<file path="src/rtl/spi_pkg.sv">
// Shared definitions for the SPI responder register block.
//   state_t     : frame FSM states
//   spi_mode_t  : latched clock polarity/phase for the current frame
//   ADDR_W      : width of the register address carried in the command byte
//   CMD_RW_BIT  : command byte bit that selects write (1) or read (0)
//   STATUS_ADDR : address of the optional read-only status register
package spi_pkg;

    localparam int ADDR_W     = 7;
    localparam int CMD_RW_BIT = 7;
    localparam logic [ADDR_W-1:0] STATUS_ADDR = 7'h7F;

    typedef enum logic [1:0] {
        IDLE,
        CMD,
        DATA
    } state_t;

    typedef struct packed {
        logic cpol;
        logic cpha;
    } spi_mode_t;

endpackage

</file>
<file path="src/rtl/spi_slave_regs_if.sv">
// SPI pin bundle between the link master and the register responder.
//   sclk : serial clock, driven by master
//   ssn  : active-low select, driven by master
//   mosi : master-out data
//   miso : slave-out data
interface spi_slave_regs_if;

    logic sclk;
    logic ssn;
    logic mosi;
    logic miso;

    modport master (
        output sclk,
        output ssn,
        output mosi,
        input  miso
    );

    modport slave (
        input  sclk,
        input  ssn,
        input  mosi,
        output miso
    );

endinterface

</file>
<file path="src/rtl/spi_edge_sync.sv">
// Synchronizer for an asynchronous pin plus single-cycle edge pulses.
//   clk  : system clock
//   d    : asynchronous input pin
//   rise : one-cycle pulse on a synchronized 0->1 transition
//   fall : one-cycle pulse on a synchronized 1->0 transition
// The flops carry no reset: after a mid-frame reset the chain keeps the
// real pin level, so no phantom edge is produced when reset releases.
module spi_edge_sync #(
    parameter int SYNC_STAGES = 2
) (
    input  logic clk,
    input  logic d,
    output logic rise,
    output logic fall
);

    logic [SYNC_STAGES-1:0] sync_q;
    logic                   lvl_p1;

    always_ff @(posedge clk) begin
        sync_q <= {sync_q[SYNC_STAGES-2:0], d};
        lvl_p1 <= sync_q[SYNC_STAGES-1];
    end

    assign rise = sync_q[SYNC_STAGES-1] & ~lvl_p1;
    assign fall = ~sync_q[SYNC_STAGES-1] & lvl_p1;

endmodule

</file>
<file path="src/rtl/spi_slave_regs.sv">
// SPI responder with a small 8-bit register file, oversampled in clk.
// Frame: command byte {rw, addr[6:0]} followed by data bytes; the address
// auto-increments (wrapping at NUM_REGS-1) after every data byte.
//   clk, reset : system clock, synchronous active-high reset
//   cpol, cpha : SPI mode, captured at each select falling edge
//   spi        : slave side of the sclk/ssn/mosi/miso bundle
//   regs       : flattened register file, reg i at [8i+7:8i]
//   wr_pulse   : one-cycle strobe when a register is written
//   wr_addr    : address of that write
//   busy       : high while a frame is in progress
// Build option SPI_SLAVE_REGS_STATUS_EN adds a read-only status register
// at 0x7F: {sticky overrun, completed write count mod 128}.
module spi_slave_regs
    import spi_pkg::*;
#(
    parameter int NUM_REGS    = 4,
    parameter int SYNC_STAGES = 2
) (
    input  logic                  clk,
    input  logic                  reset,
    input  logic                  cpol,
    input  logic                  cpha,
    spi_slave_regs_if.slave       spi,
    output logic [NUM_REGS*8-1:0] regs,
    output logic                  wr_pulse,
    output logic [ADDR_W-1:0]     wr_addr,
    output logic                  busy
);

    localparam logic [ADDR_W-1:0] LAST_ADDR = ADDR_W'(NUM_REGS - 1);

    state_t            state, state_next;
    spi_mode_t         mode_q;
    logic [2:0]        bit_cnt;
    logic [6:0]        rx_sr;
    logic [7:0]        rx_byte;
    logic [7:0]        tx_sr;
    logic              miso_q;
    logic              rw_q;
    logic [ADDR_W-1:0] addr_q;
    logic [7:0]        reg_file [NUM_REGS];

    logic sclk_rise, sclk_fall, ssn_rise, ssn_fall;
    logic [SYNC_STAGES-1:0] mosi_sync;
    logic mosi_s;
    logic lead_edge, trail_edge;
    logic sample_evt, shift_evt, frame_start, frame_end;
    logic load_en;
    logic [ADDR_W-1:0] load_addr;
    logic [7:0]        load_byte;

`ifdef SPI_SLAVE_REGS_STATUS_EN
    logic       overrun_q;
    logic [6:0] wr_count_q;
`endif

    function automatic logic in_range(input logic [ADDR_W-1:0] a);
        return a <= LAST_ADDR;
    endfunction

    // Out-of-range addresses do not advance.
    function automatic logic [ADDR_W-1:0] next_addr(input logic [ADDR_W-1:0] a);
        if (a > LAST_ADDR) return a;
        if (a == LAST_ADDR) return '0;
        return a + ADDR_W'(1);
    endfunction

    function automatic logic [7:0] read_byte(input logic [ADDR_W-1:0] a);
        logic [7:0] val;
        val = 8'h00;
        for (int i = 0; i < NUM_REGS; i++) begin
            if (a == ADDR_W'(i)) val = reg_file[i];
        end
`ifdef SPI_SLAVE_REGS_STATUS_EN
        if (a == STATUS_ADDR) val = {overrun_q, wr_count_q};
`endif
        return val;
    endfunction

    // Input synchronization: mosi uses the same depth as sclk so the data
    // bit seen with a sclk edge pulse is the one present at that pin edge.
    spi_edge_sync #(.SYNC_STAGES(SYNC_STAGES)) u_sclk_sync (
        .clk  (clk),
        .d    (spi.sclk),
        .rise (sclk_rise),
        .fall (sclk_fall)
    );

    spi_edge_sync #(.SYNC_STAGES(SYNC_STAGES)) u_ssn_sync (
        .clk  (clk),
        .d    (spi.ssn),
        .rise (ssn_rise),
        .fall (ssn_fall)
    );

    always_ff @(posedge clk) begin
        mosi_sync <= {mosi_sync[SYNC_STAGES-2:0], spi.mosi};
    end

    assign mosi_s  = mosi_sync[SYNC_STAGES-1];
    assign rx_byte = {rx_sr, mosi_s};

    assign lead_edge  = mode_q.cpol ? sclk_fall : sclk_rise;
    assign trail_edge = mode_q.cpol ? sclk_rise : sclk_fall;

    // Frame FSM. sclk edges are only decoded outside IDLE, i.e. after a
    // synchronized select falling edge, so edges with ssn high are ignored.
    always_ff @(posedge clk) begin
        if (reset) state <= IDLE;
        else       state <= state_next;
    end

    always_comb begin
        state_next  = state;
        frame_start = 1'b0;
        frame_end   = 1'b0;
        sample_evt  = 1'b0;
        shift_evt   = 1'b0;
        if (ssn_fall) begin
            state_next  = CMD;
            frame_start = 1'b1;
        end else if (ssn_rise) begin
            state_next = IDLE;
            frame_end  = (state != IDLE);
        end else if (state != IDLE) begin
            sample_evt = mode_q.cpha ? trail_edge : lead_edge;
            shift_evt  = mode_q.cpha ? lead_edge : trail_edge;
            if (state == CMD && sample_evt && bit_cnt == 3'd7) state_next = DATA;
        end
    end

    // Byte to transmit next: the addressed register right after the
    // command, then the following register after each data byte.
    always_comb begin
        load_en   = (state == CMD) ? ~rx_byte[CMD_RW_BIT] : ~rw_q;
        load_addr = (state == CMD) ? rx_byte[ADDR_W-1:0] : next_addr(addr_q);
        load_byte = read_byte(load_addr);
    end

    // Serial datapath and register file
    always_ff @(posedge clk) begin
        if (reset) begin
            for (int i = 0; i < NUM_REGS; i++) reg_file[i] <= 8'h00;
            mode_q   <= '0;
            bit_cnt  <= '0;
            rw_q     <= 1'b0;
            addr_q   <= '0;
            miso_q   <= 1'b0;
            wr_pulse <= 1'b0;
            wr_addr  <= '0;
`ifdef SPI_SLAVE_REGS_STATUS_EN
            overrun_q  <= 1'b0;
            wr_count_q <= '0;
`endif
        end else begin
            wr_pulse <= 1'b0;
            if (frame_start) begin
                mode_q  <= '{cpol: cpol, cpha: cpha};
                bit_cnt <= '0;
                tx_sr   <= 8'h00;
                miso_q  <= 1'b0;
            end else if (frame_end) begin
`ifdef SPI_SLAVE_REGS_STATUS_EN
                if (bit_cnt != 3'd0) overrun_q <= 1'b1;
`endif
                bit_cnt <= '0;
                tx_sr   <= 8'h00;
                miso_q  <= 1'b0;
            end else if (state != IDLE) begin
                // With cpha=0 the shift edge right after a byte's last sample
                // is the byte boundary; the reload already presented bit 7.
                if (shift_evt && (mode_q.cpha || bit_cnt != 3'd0)) begin
                    miso_q <= tx_sr[7];
                    tx_sr  <= {tx_sr[6:0], 1'b0};
                end
                if (sample_evt) begin
                    rx_sr   <= rx_byte[6:0];
                    bit_cnt <= bit_cnt + 3'd1;
                    if (bit_cnt == 3'd7) begin
                        if (state == CMD) begin
                            rw_q   <= rx_byte[CMD_RW_BIT];
                            addr_q <= rx_byte[ADDR_W-1:0];
                        end else begin
                            addr_q <= next_addr(addr_q);
                            if (rw_q && in_range(addr_q)) begin
                                for (int i = 0; i < NUM_REGS; i++) begin
                                    if (addr_q == ADDR_W'(i)) reg_file[i] <= rx_byte;
                                end
                                wr_pulse <= 1'b1;
                                wr_addr  <= addr_q;
`ifdef SPI_SLAVE_REGS_STATUS_EN
                                wr_count_q <= wr_count_q + 7'd1;
`endif
                            end
                        end
                        if (load_en) begin
                            if (mode_q.cpha) begin
                                tx_sr <= load_byte;
                            end else begin
                                miso_q <= load_byte[7];
                                tx_sr  <= {load_byte[6:0], 1'b0};
                            end
`ifdef SPI_SLAVE_REGS_STATUS_EN
                            if (load_addr == STATUS_ADDR) overrun_q <= 1'b0;
`endif
                        end
                    end
                end
            end
        end
    end

    for (genvar g = 0; g < NUM_REGS; g++) begin : g_regs_out
        assign regs[g*8 +: 8] = reg_file[g];
    end

    assign spi.miso = miso_q;
    assign busy     = (state != IDLE);

endmodule

</file>
<file path="src/flat_wrapper.sv">
// flat-port wrapper written by rule: the top's interface ports become plain ports
module spi_slave_regs_flat import spi_pkg::*;
#(
    parameter int NUM_REGS    = 4,
    parameter int SYNC_STAGES = 2
)
  (clk, reset, cpol, cpha, regs, wr_pulse, wr_addr, busy, spi_sclk, spi_ssn, spi_mosi, spi_miso);
  spi_slave_regs_if spi_i ();
  input  logic clk;
  input  logic reset;
  input  logic cpol;
  input  logic cpha;
  output logic [NUM_REGS*8-1:0] regs;
  output logic wr_pulse;
  output logic [ADDR_W-1:0] wr_addr;
  output logic busy;
  input wire logic [$bits(spi_i.sclk)-1:0] spi_sclk;
  input wire logic [$bits(spi_i.ssn)-1:0] spi_ssn;
  input wire logic [$bits(spi_i.mosi)-1:0] spi_mosi;
  output wire logic [$bits(spi_i.miso)-1:0] spi_miso;
  assign spi_i.sclk = spi_sclk;
  assign spi_i.ssn = spi_ssn;
  assign spi_i.mosi = spi_mosi;
  assign spi_miso = spi_i.miso;
  spi_slave_regs #(.NUM_REGS(NUM_REGS), .SYNC_STAGES(SYNC_STAGES)) u_core (.clk(clk), .reset(reset), .cpol(cpol), .cpha(cpha), .spi(spi_i), .regs(regs), .wr_pulse(wr_pulse), .wr_addr(wr_addr), .busy(busy));
endmodule
</file>
<file path="config.mk">
export PLATFORM = asap7
export DESIGN_NAME = spi_slave_regs_flat
export DESIGN_NICKNAME = d
export VERILOG_FILES = /design/src/rtl/spi_pkg.sv /design/src/rtl/spi_slave_regs_if.sv /design/src/rtl/spi_edge_sync.sv /design/src/rtl/spi_slave_regs.sv /design/src/flat_wrapper.sv
export SDC_FILE = /design/constraint.sdc
export NUM_CORES = 1
export LEC_CHECK = 0
export ABC_AREA = 1
export BUFFER_PORTS_ARGS = -buffer_cell BUFx4_ASAP7_75t_R
export CORE_MARGIN = 0.5
export CORE_UTILIZATION = 60
export CORNER = TC
export CTS_CLUSTER_SIZE = 30
export DETAILED_ROUTE_END_ITERATION = 16
export PLACE_DENSITY_LB_ADDON = 0.12
export SYNTH_ARGS = -nofsm -noshare
export SYNTH_HDL_FRONTEND = slang
export SYNTH_SLANG_ARGS = --single-unit
</file>
<file path="constraint.sdc">
# times in ps, capacitances in fF
create_clock -name clk -period 420 [get_ports clk]
set_clock_uncertainty 15 [all_clocks]
set_input_delay 84 -clock clk [delete_from_list [all_inputs] [get_ports clk]]
set_output_delay 84 -clock clk [all_outputs]
set_load 1 [all_outputs]
</file>
---- Word level (Yosys, flattened, before mapping) ----
Memory sizes are Yosys's and may differ from the RTL's.
Index checks and enable logic that the tools add are counted.
storage, ports and cells
  memories kept ........................... 1
  register bits after elaboration ......... 47
  output and inout port bits .............. 42
  memory bits (writable) .................. 32
  word-level logic and storage cells ...... 180
  input port bits ......................... 7
operators by class
  $lt $le $gt $ge ......................... 2
  multiplexer cells ....................... 105
  bitwise gates (word level) .............. 21
  add/sub/neg operators ................... 2
  reduce and logical (&&, ||, !) cells .... 24
  equal/unequal tests ..................... 8
memories
  memory           depth  width  rd ports  clocked after memory_dff  write ports  line                  source
  u_core.reg_file  4      8      4         0                         4            spi_slave_regs.sv:41  logic [7:0] reg_file [NUM_REGS];
operator list
  operator               count
  $mux W8                14
  $mux W1                83
  $mux W7                8
  $eq A7 B2 Y1 const B   4
  $eq A7 B1 Y1 const B   2
  $logic_not A7 Y1       2
  $not A1 Y1             13
  $reduce_bool A3 Y1     4
  $reduce_and A5 Y1      2
  $reduce_and A2 Y1      4
  $add A7 B1 Y7 const B  1
  $gt A7 B2 Y1 const B   1
  $le A7 B2 Y1 const B   1
  $reduce_and A7 Y1      1
  $reduce_or A7 Y1       1
  $reduce_and A6 Y1      1
  $reduce_or A3 Y1       2
  $and A1 B1 Y1          4
  $logic_and A1 B1 Y1    4
  $or A1 B1 Y1           4
  $add A3 B1 Y3 const B  1
  $eq A3 B3 Y1 const B   1
  $eq A2 B1 Y1 const B   1
  $reduce_bool A2 Y1     1
  other kinds (2)        2

---- Depth between registers and ports, before layout ----
Gate-level depths: netlist of the first run.
  word-level depth ........................ 23
  depth in mapped cells ................... 14
  depth with buffers taken out ............ 12

---- By module ----
From an unflattened synthesis of the first run, not the netlist that was laid out.
second synthesis, totals
  cells, all modules ...................... 504
  area total of the unflattened synthesis .. 65.056 sq um
modules (own cells, without submodules)
  module          cells each  instances  area an instance (sq um)
  spi_slave_regs  488         1          62.461
  spi_edge_sync   8           2          1.298

---- Worst setup path after synthesis of the first run ----
No wires, ideal clock.
  path type ............................... flip-flop to flip-flop
  start point ............................. register u_core.state[0]
  end point ............................... register u_core.tx_sr[7]
  arrival ................................. 321.9 ps
  clock period less this slack ............ 358.0 ps
  cell stages (with the launch flop) ...... 12
  data required time ...................... 383.9 ps
  slack ................................... 62.0 ps
  path through ............................ DFFHQNx1 INVx3 NAND2x2 BUFx12f OA21x2 NOR2x2 OAI21x1 BUFx12f OR3x1 NAND2x2 NOR3x1 OAI21x1
on the way
  cells in the longest elaborated chain, start to end .. 12
ends and longest elaborated chain
  item                      line                                          source
  start: declaration        spi_slave_regs.sv:32                          state_t state, state_next;
  start signal: assignment  spi_slave_regs.sv:110                         else state <= state_next;
  $eq A2 B1 Y1              spi_slave_regs.sv:135, spi_slave_regs.sv:136
  $mux W7                   spi_slave_regs.sv:136                         load_addr = (state == CMD) ? rx_byte[ADDR_W-1:0] : next_addr(addr_q);
  $logic_not A7 Y1          spi_slave_regs.sv:72                          if (a == ADDR_W'(i)) val = reg_file[i];
  $mux W8 (4 in a row)      spi_slave_regs.sv:72
  $mux W8                   spi_slave_regs.sv:197                         if (mode_q.cpha) begin
  $mux W8                   spi_slave_regs.sv:196                         if (load_en) begin
  $mux W8                   spi_slave_regs.sv:179                         if (bit_cnt == 3'd7) begin
  $mux W8                   spi_slave_regs.sv:176                         if (sample_evt) begin
  $mux W8                   spi_slave_regs.sv:169                         end else if (state != IDLE) begin
  end signal: assignment    spi_slave_regs.sv:174                         tx_sr <= {tx_sr[6:0], 1'b0};
  end signal: assignment    spi_slave_regs.sv:198                         tx_sr <= load_byte;
  end signal: assignment    spi_slave_regs.sv:201                         tx_sr <= {load_byte[6:0], 1'b0};
  end: declaration          spi_slave_regs.sv:37                          logic [7:0] tx_sr;
Several ways; a longest one is shown, not always the timed one. The select of a mux whose other input is x is not followed.
A chain may end at the register's enable or synchronous reset.

---- Final worst setup path of the first run ----
  start point ............................. register u_core.addr_q[2]
  end point ............................... register u_core.tx_sr[1]
on the way
  cells in the longest elaborated chain, start to end .. 16
ends and longest elaborated chain
  item                                                   line                   source
  start: declaration                                     spi_slave_regs.sv:40   logic [ADDR_W-1:0] addr_q;
  start signal: assignment                               spi_slave_regs.sv:182  addr_q <= rx_byte[ADDR_W-1:0];
  start signal: assignment                               spi_slave_regs.sv:184  addr_q <= next_addr(addr_q);
  branches (longest 4 deep; another with $add A7 B1 Y7)  n/a
  $mux W7 *                                              spi_slave_regs.sv:64   if (a == LAST_ADDR) return '0;
  $mux W7 *                                              spi_slave_regs.sv:136
  $logic_not A7 Y1                                       spi_slave_regs.sv:72
  $mux W8 (3 in a row)                                   spi_slave_regs.sv:72
  $mux W8 *                                              spi_slave_regs.sv:72
  $mux W8 *                                              spi_slave_regs.sv:197
  $mux W8 *                                              spi_slave_regs.sv:196
  $mux W8 *                                              spi_slave_regs.sv:179
  $mux W8 *                                              spi_slave_regs.sv:176
  $mux W8 *                                              spi_slave_regs.sv:169
Mark *: on every way between the ends. The select of a mux whose other input is x is not followed.

==> results of run 1 <==
per-layer routing:
metal  wire, microns  track usage [%]  part of all wire, %
M2               488            27.48                   42
M3               570            21.98                   49
M5                23            2.676                  2.0
M6                 0                0                    0
M7                 0                0                    0
M4                84            2.739                  7.2
placed cells by master (no fill, tap or decap):
cell type             count
AND2x2_ASAP7_75t_R        7
AND3x1_ASAP7_75t_R       12
AND4x1_ASAP7_75t_R        3
AO21x1_ASAP7_75t_R       20
AOI21x1_ASAP7_75t_R      20
BUFx2_ASAP7_75t_R        12
BUFx24_ASAP7_75t_R        1
BUFx3_ASAP7_75t_R        13
BUFx4_ASAP7_75t_R        48
BUFx4f_ASAP7_75t_R        2
BUFx6f_ASAP7_75t_R        1
DFFHQNx1_ASAP7_75t_R     79
INVx1_ASAP7_75t_R        78
INVx2_ASAP7_75t_R         6
INVx3_ASAP7_75t_R         3
INVx5_ASAP7_75t_R         1
INVx6_ASAP7_75t_R         2
NAND2x1_ASAP7_75t_R      63
NAND2x2_ASAP7_75t_R       5
NAND3x1_ASAP7_75t_R      20
NAND3x2_ASAP7_75t_R       1
NOR2x1_ASAP7_75t_R       35
NOR2x2_ASAP7_75t_R        4
NOR3x1_ASAP7_75t_R       31
OA211x2_ASAP7_75t_R      10
OA21x2_ASAP7_75t_R        8
OAI21x1_ASAP7_75t_R      61
OAI22x1_ASAP7_75t_R       8
OR2x2_ASAP7_75t_R         2
OR3x1_ASAP7_75t_R         5
XNOR2x2_ASAP7_75t_R       2
XOR2x2_ASAP7_75t_R        1
worst paths after layout:
kind / startpoint / to / cells after the start
setup reg to reg: u_core.addr_q[2]$_SDFFE_PP0P_ / u_core.tx_sr[1]$_SDFFCE_PP0P_ / 10
hold / removal: spi_ssn / u_core.u_ssn_sync.sync_q[0]$_DFF_P_ / 2
setup / recovery: u_core.addr_q[2]$_SDFFE_PP0P_ / u_core.tx_sr[1]$_SDFFCE_PP0P_ / 10
hold reg to reg: u_core.mosi_sync[0]$_DFF_P_ / u_core.mosi_sync[1]$_DFF_P_ / 1
worst reg2reg max path: cells and delay by family, from the launching register on:
| family | cells | stage delay [ps] |
|---|---|---|
| simple gates | 7 | 174 |
| compound gates | 2 | 62 |
| flops | 1 | 78 |
| buf+inv | 1 | 49 |
Yosys cell counts, types with 8 or more instances:
| master | instances |
|---|---|
| DFFHQNx1_ASAP7_75t_R | 79 |
| INVx1_ASAP7_75t_R | 78 |
| NAND2x1_ASAP7_75t_R | 63 |
| OAI21x1_ASAP7_75t_R | 61 |
| NOR2x1_ASAP7_75t_R | 35 |
| NOR3x1_ASAP7_75t_R | 31 |
| AO21x1_ASAP7_75t_R | 20 |
| AOI21x1_ASAP7_75t_R | 20 |
| NAND3x1_ASAP7_75t_R | 20 |
| AND3x1_ASAP7_75t_R | 12 |
| BUFx2_ASAP7_75t_R | 11 |
| OA211x2_ASAP7_75t_R | 10 |
| OA21x2_ASAP7_75t_R | 8 |
| OAI22x1_ASAP7_75t_R | 8 |
what timing repair did:
action                                 in CTS  in global routing
endpoints found under the hold margin       1                  2
resized for setup                           0                  0
hold buffers                                1                  2
cell families (layout without fill, tap and decap cells):
family,Yosys count,in the layout,synth area share [%]
AND/OR/NAND/NOR,188,188,32.20
buffers and inverters,108,167,9.574
XOR/XNOR,3,3,0.7399
AO/OA/AOI/OAI,127,127,22.06
flip-flops,79,79,35.43
stage by stage:
stage | power [W] | util [%] | setup WS (ps) | std cells | hold WS (ps)
2_1_floorplan | 0.0002797 | - | 62.02 | 505 | 27.40
3_3_place_gp | 0.0002838 | 66.84 | 39.96 | 621 | 27.50
3_5_place_dp | 0.0002843 | 66.84 | 35.89 | 621 | 28.12
4_1_cts | 0.0004198 | 68.54 | 28.64 | 638 | 0.6662
5_1_grt | 0.0004293 | 68.68 | 11.02 | 640 | 10.73
6_report | 0.0004190 | 68.68 | 26.27 | 640 | 17.55
flip-flops by register name, indices dropped and copies added, names as in the netlist, 3 cells and up:
name	count
u_core.tx_sr	8
u_core.rx_sr	7
u_core.addr_q	7
u_core.bit_cnt	3
u_core.reg_file	32
u_core.wr_addr	7
area by class of cell:
| cell class | count | area share [%] |
|---|---|---|
| clock inverters | 4 | 0.5588 |
| inverters | 86 | 5.348 |
| well taps | 76 | 3.033 |
| clock buffers | 12 | 1.816 |
| multi-input cells | 318 | 48.95 |
| flip-flops and latches | 79 | 31.53 |
| repair buffers | 65 | 8.761 |
power by group through the flow:
stage                     Sequential (W)  Clock, W  Combinational [W]
final                           0.000230  0.000144          0.0000449
after global routing            0.000230  0.000152          0.0000470
after CTS                       0.000230  0.000146          0.0000446
after detailed placement        0.000240         0          0.0000444
after global placement          0.000240         0          0.0000440
after floorplan                 0.000240         0          0.0000402
==> results.rst, run 1 <==
.. list-table::
   :header-rows: 1

   * - Metric
     - Value
   * - Run status
     - completed
   * - Count of endpoints failing setup in the final report
     - 0
   * - Actual slew at the worst max-slew pin
     - 174.4 ps
   * - Die height
     - 11.41 microns
   * - Yosys warning count
     - 1
   * - Worst-skew pair later-pin latency
     - slightly below 70 ps
   * - Leak
     - 68.80 nW
   * - Routed WL per cell
     - 1.823 microns
   * - Relative slew margins
     - 45.49%
   * - Io pins
     - 49
   * - Register area share after synthesis
     - 35.43%
   * - Category of the critical setup timing path
     - register to register
   * - Proportion of netlist area held by the largest area contributor
     - between 30% and 40%
   * - Cell internal power dissipation
     - 0.0002991 W
   * - Detail-routed via count per cell
     - 6.608
   * - Accumulated negative setup slack
     - 0 ps
   * - Dpl hpwl
     - about 910 microns
   * - Kind of cell adding the most delay to the critical path
     - simple AND/OR/NAND/NOR gates
   * - Average cell area after synthesis
     - roughly 0.13 sq um
   * - CTS tree
     - done
   * - Routability congestion estimate
     - 0.5839
   * - Number of DRC violations after detailed-routing iteration 0
     - 58
   * - Area overhead of the layout relative to synthesis
     - 12.35%
   * - Sequential standard cell area
     - 23.04 sq um
   * - Count of buffer and inverter cells on the critical path
     - 1
   * - Global router's overall resource usage
     - 11.24%
   * - Port bufs
     - 48
   * - Areal power density over the cells
     - 5734 nW/um^2
   * - Net switching share of the total power
     - 28.60%
   * - Clock transition at the registers of the reported paths
     - roughly 45 ps
   * - Data required time of the critical path
     - roughly 460 ps
   * - Total Die Area
     - about 130 sq um
   * - Gate Count Post-Synth
     - 505
   * - Data arrival time of the critical path
     - 432 ps
   * - ANT cells
     - 0
   * - Number of hold violations in the final report
     - 0
   * - Residual antenna-violating net count after detailed routing
     - 0
   * - Ys flop type
     - DFFHQNx1_ASAP7_75t_R
   * - CTS buffer count
     - 9
   * - Cell repeated most along the worst path
     - NOR3x1_ASAP7_75t_R
   * - Grt ovf
     - 0
   * - Placed standard-cell area
     - roughly 70 sq um
   * - Share of power burned in the clock network
     - between 30% and 40%
   * - Async set or reset register ratio after synthesis
     - 0%
   * - Maximum clock path buffer count
     - 2
   * - Combined area of the multi-input logic cells
     - about 36 sq um
   * - Max Slew Vio Count
     - 0
   * - Post-route DRC violation count
     - 0
   * - Final nets
     - 566
   * - Largest net degree at the start of global routing
     - 18
   * - Placeable core region
     - roughly 110 sq um
   * - Crit share post-route
     - 93.75%
   * - Total via count in the routed design
     - 4229
   * - Global-route wire length before repair
     - about 1.9 mm
   * - Fraction of power consumed by sequential logic
     - between 50% and 60%
   * - Flip-flop and latch count after synthesis
     - 79
   * - Highest clock rate
     - about 2500 MHz
   * - Power dissipated by switching net loads
     - 0.0001198 W
   * - Total number of H-tree levels
     - 3
   * - Starting density of the core
     - 61.13%
   * - RSZ-0062 raised after global routing
     - false
   * - Die width
     - 11.41 microns
   * - Synth top area cells
     - DFFHQNx1_ASAP7_75t_R, OAI21x1_ASAP7_75t_R, NAND2x1_ASAP7_75t_R
   * - Number of fill cells
     - 595
   * - First-pass iteration count of the detailed router
     - 2
   * - Syn nets
     - 512
   * - Cell area after synthesis
     - 65.03 sq um
   * - Max Cap Viol
     - 0
   * - CP Capture Type
     - register
   * - Largest stage delay on the critical path
     - 78 ps
   * - Maximum net fanout on the critical path
     - 10
   * - Type of origin of the critical path
     - register
   * - Class of the worst hold path
     - primary input to register
   * - Number of sinks on the clock net
     - 79
   * - Worst vdd ir
     - 2.950 mV
   * - Slack of the worst reg-to-reg path
     - 26 ps
   * - Number of core rows
     - 38
   * - Root buf cell
     - BUFx2_ASAP7_75t_R
   * - Worst path cell trace
     - NAND3x1 -> NOR3x1 -> NOR3x1 -> OAI21x1 -> BUFx3 -> NOR3x1 -> NOR2x1 -> NAND2x1 -> NOR2x1 -> OAI21x1
   * - Cell taking the most area after synthesis
     - DFFHQNx1_ASAP7_75t_R
   * - Slowest cell on crit path
     - DFFHQNx1_ASAP7_75t_R
   * - Cell area after layout
     - 73.06 sq um
   * - Synth cell types
     - 29
   * - Number of buffers inserted to repair setup after CTS
     - 0
   * - Logic pwr share
     - 10.7%
   * - Routed wire length
     - 1.167 mm
   * - Via count of the first global-routing pass
     - 3998
   * - Clock period minus final worst setup slack
     - 393.7 ps
   * - Share of cells above drive strength 1
     - 22.87%
Power figures use the tool's default switching activity.
==> run 2, diff against run 1 <==
CAP_MARGIN = 15   (was unset)
PLACE_DENSITY = 0.82   (was unset)
PLACE_DENSITY_LB_ADDON = unset   (was 0.12)
==> run 2 against run 1 <==
  * Critical path depth rose by 1
  * Combinational power hardly changed
  * Sequential power about the same
  * Highest routed layer unchanged
  * Worst hold slack better by 2.7 ps
  * Via count is 0.71% higher
  * Die area unchanged
  * Largest power group unchanged
  * Core utilization grew 0.15 points
  * Critical path type unchanged
  * Largest cell class unchanged
  * Clock-buffer cell count is 3 higher
  * Clock power increased by 20%
==> results.rst, run 2 (synthesis gave the netlist of run 1 again) <==
.. list-table::
   :header-rows: 1

   * - Metric
     - Value
   * - Maximum net fanout on the critical path
     - 9
   * - Hold Crit Endpoint
     - u_core.u_sclk_sync.sync_q[0]$_DFF_P_
   * - Run status
     - completed
   * - Share of cells above drive strength 1
     - 22.32%
   * - Routability congestion estimate
     - 0.5559
   * - Category of the critical setup timing path
     - register to register
   * - Data arrival time of the critical path
     - 431 ps
   * - Number of hold violations in the final report
     - 0
   * - Areal power density over the cells
     - about 6000 nW/um^2
   * - Routed wire length
     - 1.157 mm
   * - CTS tree
     - done
   * - Routed length on M2
     - ~460 microns
   * - CTS buffer count
     - 9
   * - Slack of the worst reg-to-reg path
     - 25 ps
   * - Slowest cell on crit path
     - AND3x1_ASAP7_75t_R
   * - Worst Reg2Reg Path Length in Cells
     - 11
   * - Clock transition at the registers of the reported paths
     - 41 ps
   * - Final nets
     - about 560
   * - Data required time of the critical path
     - 456 ps
   * - Cell depth of the worst min-delay path
     - 2
   * - Count of endpoints failing setup in the final report
     - 0
   * - Placeable core region
     - ~110 sq um
   * - Detail-routed via count per cell
     - ~6.7
   * - Port bufs
     - 48
   * - Post-route DRC violation count
     - 0
   * - Class of the worst hold path
     - primary input to register
   * - Largest net degree at the start of global routing
     - 18
   * - Number of sinks on the clock net
     - roughly 80
   * - First-pass iteration count of the detailed router
     - 4
   * - Number of DRC violations after detailed-routing iteration 0
     - 37
   * - Worst-skew pair later-pin latency
     - 67 ps
   * - Grt ovf
     - 0
   * - RSZ-0062 raised after global routing
     - false
   * - Endpoint of the most critical register-to-register path
     - u_core.reg_file[0][4]$_SDFFCE_PN0P_
   * - Accumulated negative setup slack
     - 0 ps
   * - PnR Total Power
     - 0.0004478 W
   * - Max Cap Viol
     - 0
   * - Routed length on M4
     - 94 microns
   * - Worst vdd ir
     - 2.715 mV
   * - Dpl hpwl
     - 900.4 microns
   * - Io pins
     - 49
   * - Starting density of the core
     - 61.13%
   * - Die height
     - 11.41 microns
   * - Highest-count cells in the layout ignoring fill and taps
     - DFFHQNx1_ASAP7_75t_R, INVx1_ASAP7_75t_R, NAND2x1_ASAP7_75t_R, OAI21x1_ASAP7_75t_R, BUFx4_ASAP7_75t_R
   * - Highest clock rate
     - 2533 MHz
   * - Root buf cell
     - BUFx2_ASAP7_75t_R
   * - Worst path cell trace
     - INVx3 -> NOR2x2 -> NOR2x1 -> AOI21x1 -> INVx1 -> NAND2x1 -> AND3x1 -> AND2x2 -> AND3x1 -> NAND2x1 -> OAI21x1
   * - Die width
     - approximately 11 microns
   * - Global-route wire length before repair
     - roughly 1.9 mm
   * - Number of buffers inserted to repair setup after CTS
     - 0
   * - Most frequent standard cell in the layout excluding fill and tap cells
     - DFFHQNx1_ASAP7_75t_R
   * - Relative slew margins
     - 47.18%
   * - Detailed-routed wire length on M3
     - ~570 microns
   * - Leak
     - 69.05 nW
   * - Crit share post-route
     - 94.01%
   * - Residual antenna-violating net count after detailed routing
     - 0
   * - Global router's overall resource usage
     - 11.27%
   * - Max FFs per register
     - 32
   * - Number of core rows
     - 38
   * - Type of origin of the critical path
     - register
   * - Total Die Area
     - 130.2 sq um
   * - Biggest register
     - u_core.reg_file
   * - Highest metal layer with signal wires
     - M5
   * - Largest stage delay on the critical path
     - 66 ps
   * - Startpoint of the worst-slack reg-to-reg timing path
     - u_core.u_sclk_sync.sync_q[1]$_DFF_P_
   * - Start point of the critical path
     - u_core.u_sclk_sync.sync_q[1]$_DFF_P_
   * - Largest registers
     - u_core.reg_file (32), u_core.tx_sr (8)
   * - Max Slew Vio Count
     - 0
   * - Start point of the worst min-delay path
     - spi_sclk
   * - CP Capture Type
     - register
   * - ANT cells
     - 0
   * - Clock period minus final worst setup slack
     - between 300 and 400 ps
   * - Area overhead of the layout relative to synthesis
     - 12.60%
   * - Routed WL per cell
     - 1.819 microns
   * - Actual slew at the worst max-slew pin
     - 169.0 ps
   * - Worst hold margin
     - approximately 20 ps
   * - Maximum clock path buffer count
     - 2
   * - Total via count in the routed design
     - roughly 4300
   * - Via count of the first global-routing pass
     - between 3000 and 4000
   * - Total number of H-tree levels
     - 3
-- run 2: cell types whose count changed in the layout (fill, tap and decap cells not counted) --
cell,before,now
BUFx10_ASAP7_75t_R,0,1
INVx6_ASAP7_75t_R,2,0
BUFx24_ASAP7_75t_R,1,2
BUFx3_ASAP7_75t_R,13,8
INVx3_ASAP7_75t_R,3,2
BUFx6f_ASAP7_75t_R,1,2
BUFx4f_ASAP7_75t_R,2,3
-- run 2: layout make-up --
class,instances,area (sq um)
multi-input cells,318,35.76
fillers,545,33.15
flip-flops and latches,79,23.04
repair buffers,61,6.109
inverters,86,3.907
well taps,76,2.216
clock buffers,15,2.085
clock inverters,1,0.1021
-- run 2: what timing repair did --
action | 4_1_cts | 5_1_grt
hold buffers | 0 | 3
endpoints found under the hold margin | 0 | 3
gates resized for setup | 0 | 0
-- run 2: power breakdown --
| part | internal, W | leakage, nW | switching, W |
|---|---|---|---|
| Clock | 0.0000928 | 2.89 | 0.0000800 |
| Combinational | 0.0000140 | 48.8 | 0.0000311 |
| Sequential | 0.000225 | 17.4 | 0.00000448 |
-- run 2: worst max-delay path, delay by kind of cell, from the launching register on --
family	cells	cell delay (ps)
buffers and inverters	2	26
and+or+nand+nor	7	236
DFF	1	65
AOI/OAI and AO/OA	2	31
-- run 2: how the worst max path moves through the flow --
| stage | end | slack (ps) |
|---|---|---|
| 4_1_cts | u_core.reg_file[0][4]$_SDFFCE_PN0P_ | 26 |
| 2_1_floorplan | u_core.tx_sr[7]$_SDFFCE_PP0P_ | 62 |
| 3_5_place_dp | u_core.reg_file[0][3]$_SDFFCE_PN0P_ | 39 |
| 6_report | u_core.reg_file[0][4]$_SDFFCE_PN0P_ | 25 |
| 3_3_place_gp | u_core.reg_file[0][1]$_SDFFCE_PN0P_ | 42 |
| 5_1_grt | u_core.reg_file[0][4]$_SDFFCE_PN0P_ | 14 |
-- run 2: layer usage --
layer	vias to the layer above	global-route usage, %
M4	43	2.137
M6	0	0
M7	-	0
M5	0	3.858
M2	2265	27.23
M1	1729	-
M3	222	21.89
-- run 2: through the flow --
stage                     utilization [%]  cell area [sq um]  worst slack [ps]  instances
after global placement              66.57              70.82             42.39        617
final                               68.83              73.22             25.16        636
after floorplan                         -              65.03             62.02        505
after detailed placement            66.57              70.82             38.54        617
after CTS                           68.63              73.00             26.37        633
after global routing                68.83              73.22             13.59        636
==> run 3, diff against run 2 <==
ABC_AREA = unset   (was 1)
CORE_ASPECT_RATIO = 1.1   (was unset)
CORE_UTILIZATION = 59   (was 60)
==> run 3 against run 2 <==
  * Flip-flop and latch count stayed put
  * Non-clock buffer count rose by 4
  * Critical path depth down 4
  * Critical path type unchanged
  * Power rose by 6.3%
  * Clock-buffer cell count is 1 lower
  * Core utilization rose by 0.64 points
==> results.rst, run 3 <==
.. list-table::
   :header-rows: 1

   * - Metric
     - Value
   * - Run status
     - completed
   * - Most frequent standard cell in the layout excluding fill and tap cells
     - DFFHQNx1_ASAP7_75t_R
   * - Share of cells above drive strength 1
     - 35.50%
   * - Pre-CTS worst setup slack
     - 53.41 ps
   * - Maximum net fanout on the critical path
     - 8
   * - Cell area after synthesis
     - 58.92 sq um
   * - Dpl hpwl
     - 877 microns
   * - Routability congestion estimate
     - 0.5414
   * - Async set or reset register ratio after synthesis
     - 0%
   * - Complex-gate fraction of the synthesized area
     - 28.06%
   * - Post-route DRC violation count
     - 0
   * - Sequential standard cell area
     - 23.04 sq um
   * - Total number of H-tree levels
     - 3
   * - Number of DRC violations after detailed-routing iteration 0
     - roughly 110
   * - Residual antenna-violating net count after detailed routing
     - 0
   * - Number of core rows
     - 38
   * - Starting density of the core
     - 60.77%
   * - Areal power density over the cells
     - 7067 nW/um^2
   * - Cell area after layout
     - between 60 and 70 sq um
   * - Leak
     - 69.65 nW
   * - Ys flop type
     - DFFHQNx1_ASAP7_75t_R
   * - Gate Count Post-Synth
     - 453
   * - Via count of the first global-routing pass
     - 3858
   * - Number of buffers inserted to repair setup after CTS
     - 0
   * - Global-route wire length before repair
     - 1.863 mm
   * - Yosys warning count
     - 1
   * - Slack of the worst reg-to-reg path
     - approximately 46 ps
   * - CP Capture Type
     - register
   * - Category of the critical setup timing path
     - register to register
   * - Cell with the most instances after synthesis
     - DFFHQNx1_ASAP7_75t_R
   * - Class of the worst hold path
     - primary input to register
   * - Resized cells post-CTS
     - 0
   * - First-pass iteration count of the detailed router
     - 4
   * - Cell taking the most area after synthesis
     - DFFHQNx1_ASAP7_75t_R
   * - Maximum clock path buffer count
     - 2
   * - Total Die Area
     - 120.9 sq um
   * - Die width
     - 10.53 microns
   * - Largest net degree at the start of global routing
     - 27
   * - Detail-routed via count per cell
     - 7.374
   * - Routed WL per cell
     - 2.026 microns
   * - Data required time of the critical path
     - between 400 and 500 ps
   * - Root buf cell
     - BUFx2_ASAP7_75t_R
   * - Worst vdd ir
     - 2.835 mV
   * - Most used standard cells in the synthesized netlist
     - DFFHQNx1_ASAP7_75t_R, INVx1_ASAP7_75t_R, OR3x1_ASAP7_75t_R, OA21x2_ASAP7_75t_R, OAI21x1_ASAP7_75t_R
   * - CTS tree
     - done
   * - Global router's overall resource usage
     - 12.17%
   * - Register area share after synthesis
     - 39.10%
   * - Max Slew Vio Count
     - 0
   * - Io pins
     - 49
   * - Worst-skew pair later-pin latency
     - roughly 67 ps
   * - Arithmetic-cell share of the synthesized area counting full adders, half adders and majority gates
     - 0.2227%
   * - Crit share post-route
     - 89.09%
   * - Syn nets
     - 460
   * - Routed length on M4
     - 127 microns
   * - Largest registers
     - u_core.reg_file (32), u_core.tx_sr (8)
   * - Clock transition at the registers of the reported paths
     - 40 ps
   * - Type of origin of the critical path
     - register
   * - Port bufs
     - 48
   * - Routed length on M2
     - approximately 430 microns
   * - Simple-gate area share of the yosys netlist
     - 22.69%
   * - Worst hold margin
     - 20.02 ps
   * - Total via count in the routed design
     - 4299
   * - Flip-flop and latch count after synthesis
     - 79
   * - Number of fill cells
     - 532
   * - Highest-count cells in the layout ignoring fill and taps
     - DFFHQNx1_ASAP7_75t_R, INVx1_ASAP7_75t_R, BUFx4_ASAP7_75t_R, OR3x1_ASAP7_75t_R
   * - Grt ovf
     - 0
   * - Routed wire length
     - approximately 1.2 mm
   * - Final nets
     - 509
   * - Detailed-routed wire length on M3
     - 598 microns
   * - Area overhead of the layout relative to synthesis
     - 14.33%
   * - Number of hold violations in the final report
     - 0
   * - Die height
     - 11.48 microns
   * - Main combinational cell family by area after synthesis
     - compound AO/OA/AOI/OAI gates
   * - Placeable core region
     - 96.96 sq um
   * - Relative slew margins
     - about two thirds
   * - Biggest register
     - u_core.reg_file
   * - Data arrival time of the critical path
     - 412 ps
   * - ANT cells
     - 0
   * - Combined area of the multi-input logic cells
     - ~31 sq um
   * - Actual slew at the worst max-slew pin
     - 100.5 ps
   * - RSZ-0062 raised after global routing
     - false
   * - CTS buffer count
     - 9
   * - Clock period minus final worst setup slack
     - 374.2 ps
   * - Synth top area cells
     - DFFHQNx1_ASAP7_75t_R, OR3x1_ASAP7_75t_R, OAI21x1_ASAP7_75t_R
   * - Max Cap Viol
     - 0
   * - Accumulated negative setup slack
     - 0 ps
   * - Final standard cell utilization of the core
     - 69.47%
   * - Max FFs per register
     - 32
   * - Average cell area after synthesis
     - 0.1301 sq um
   * - Placed standard-cell area
     - 65.03 sq um
   * - Proportion of netlist area held by the largest area contributor
     - about two fifths
   * - Xor/xnor cell area share of the yosys netlist
     - 1.114%
   * - Highest clock rate
     - between 2000 and 3000 MHz
   * - Worst path setup slack after routing
     - around 46 ps
   * - Count of endpoints failing setup in the final report
     - 0
   * - Synth cell types
     - 42
   * - Number of sinks on the clock net
     - 79
[run 3: changes by cell type after synthesis, moves of 10 or more]
cell / change
NAND2x1_ASAP7_75t_R: -36
OAI21x1_ASAP7_75t_R: -32
NOR2x1_ASAP7_75t_R: -26
INVx1_ASAP7_75t_R: -13
AOI21x1_ASAP7_75t_R: -17
BUFx2_ASAP7_75t_R: +10
OA21x2_ASAP7_75t_R: +21
AND2x2_ASAP7_75t_R: +10
OR3x1_ASAP7_75t_R: +39
NAND3x1_ASAP7_75t_R: -17
NOR3x1_ASAP7_75t_R: -30
[run 3: logic make-up (layout without fill, tap and decap cells)]
logic type                 after synthesis  count (layout)
AOI/OAI and AO/OA                      139             139
and+or+nand+nor                        136             136
buffers and inverters                   94             148
DFF                                     79              79
xor gates and xnor gates                 4               4
adders and majority gates                1               1
[run 3: worst paths after layout]
path         cells after the start                                  end                                 from
max                              7  u_core.reg_file[3][2]$_SDFFCE_PN0P_  u_core.u_ssn_sync.sync_q[1]$_DFF_P_
min                              2  u_core.u_ssn_sync.sync_q[0]$_DFF_P_                              spi_ssn
max reg2reg                      7  u_core.reg_file[3][2]$_SDFFCE_PN0P_  u_core.u_ssn_sync.sync_q[1]$_DFF_P_
min reg2reg                      1  u_core.u_ssn_sync.sync_q[1]$_DFF_P_  u_core.u_ssn_sync.sync_q[0]$_DFF_P_
[run 3: routing by layer]
metal	share of wire (%)	GRT usage, %	up-vias
M1	-	-	1659
M2	36	28.33	2294
M3	51	24.76	301
M4	11	2.832	45
M5	2.3	3.312	0
M6	0	0	0
M7	0	0	-
[run 3: area by class of cell]
cell class	count	share of cell area [%]
inverter	67	4.394
clock buffer	14	2.922
sequential	79	34.20
timing repair buffer	65	9.416
tap	76	3.290
clock inverter	2	0.2165
multi-input combinational	280	45.56
[run 3: per-stage QoR]
stage,instances,total power (W)
after floorplan,453,0.0003021
after global placement,564,0.0003142
after detailed placement,564,0.0003152
after CTS,580,0.0004752
after global routing,583,0.0004861
final,583,0.0004760
[run 3: repair_timing]
| action | 4_1_cts | 5_1_grt |
|---|---|---|
| setup endpoints to repair | 0 | 0 |
| hold buffers | 0 | 3 |
| endpoints found under the hold margin | 0 | 3 |
[run 3: report_power, final]
part / switching (W) / internal, W
Clock: 0.0000812 / 0.0000890
Sequential: 0.00000570 / 0.000232
Combinational: 0.0000411 / 0.0000267
Total: 0.000128 / 0.000348
[run 3: critical path: stages, from the launching register on]
cell and delay, ps:
DFFHQNx1_ASAP7_75t_R 79, XOR2x2_ASAP7_75t_R 50, OR2x2_ASAP7_75t_R 35, AOI211x1_ASAP7_75t_R 27, AND3x1_ASAP7_75t_R 68, NAND2x2_ASAP7_75t_R 23, OR2x2_ASAP7_75t_R 43, OAI21x1_ASAP7_75t_R 17
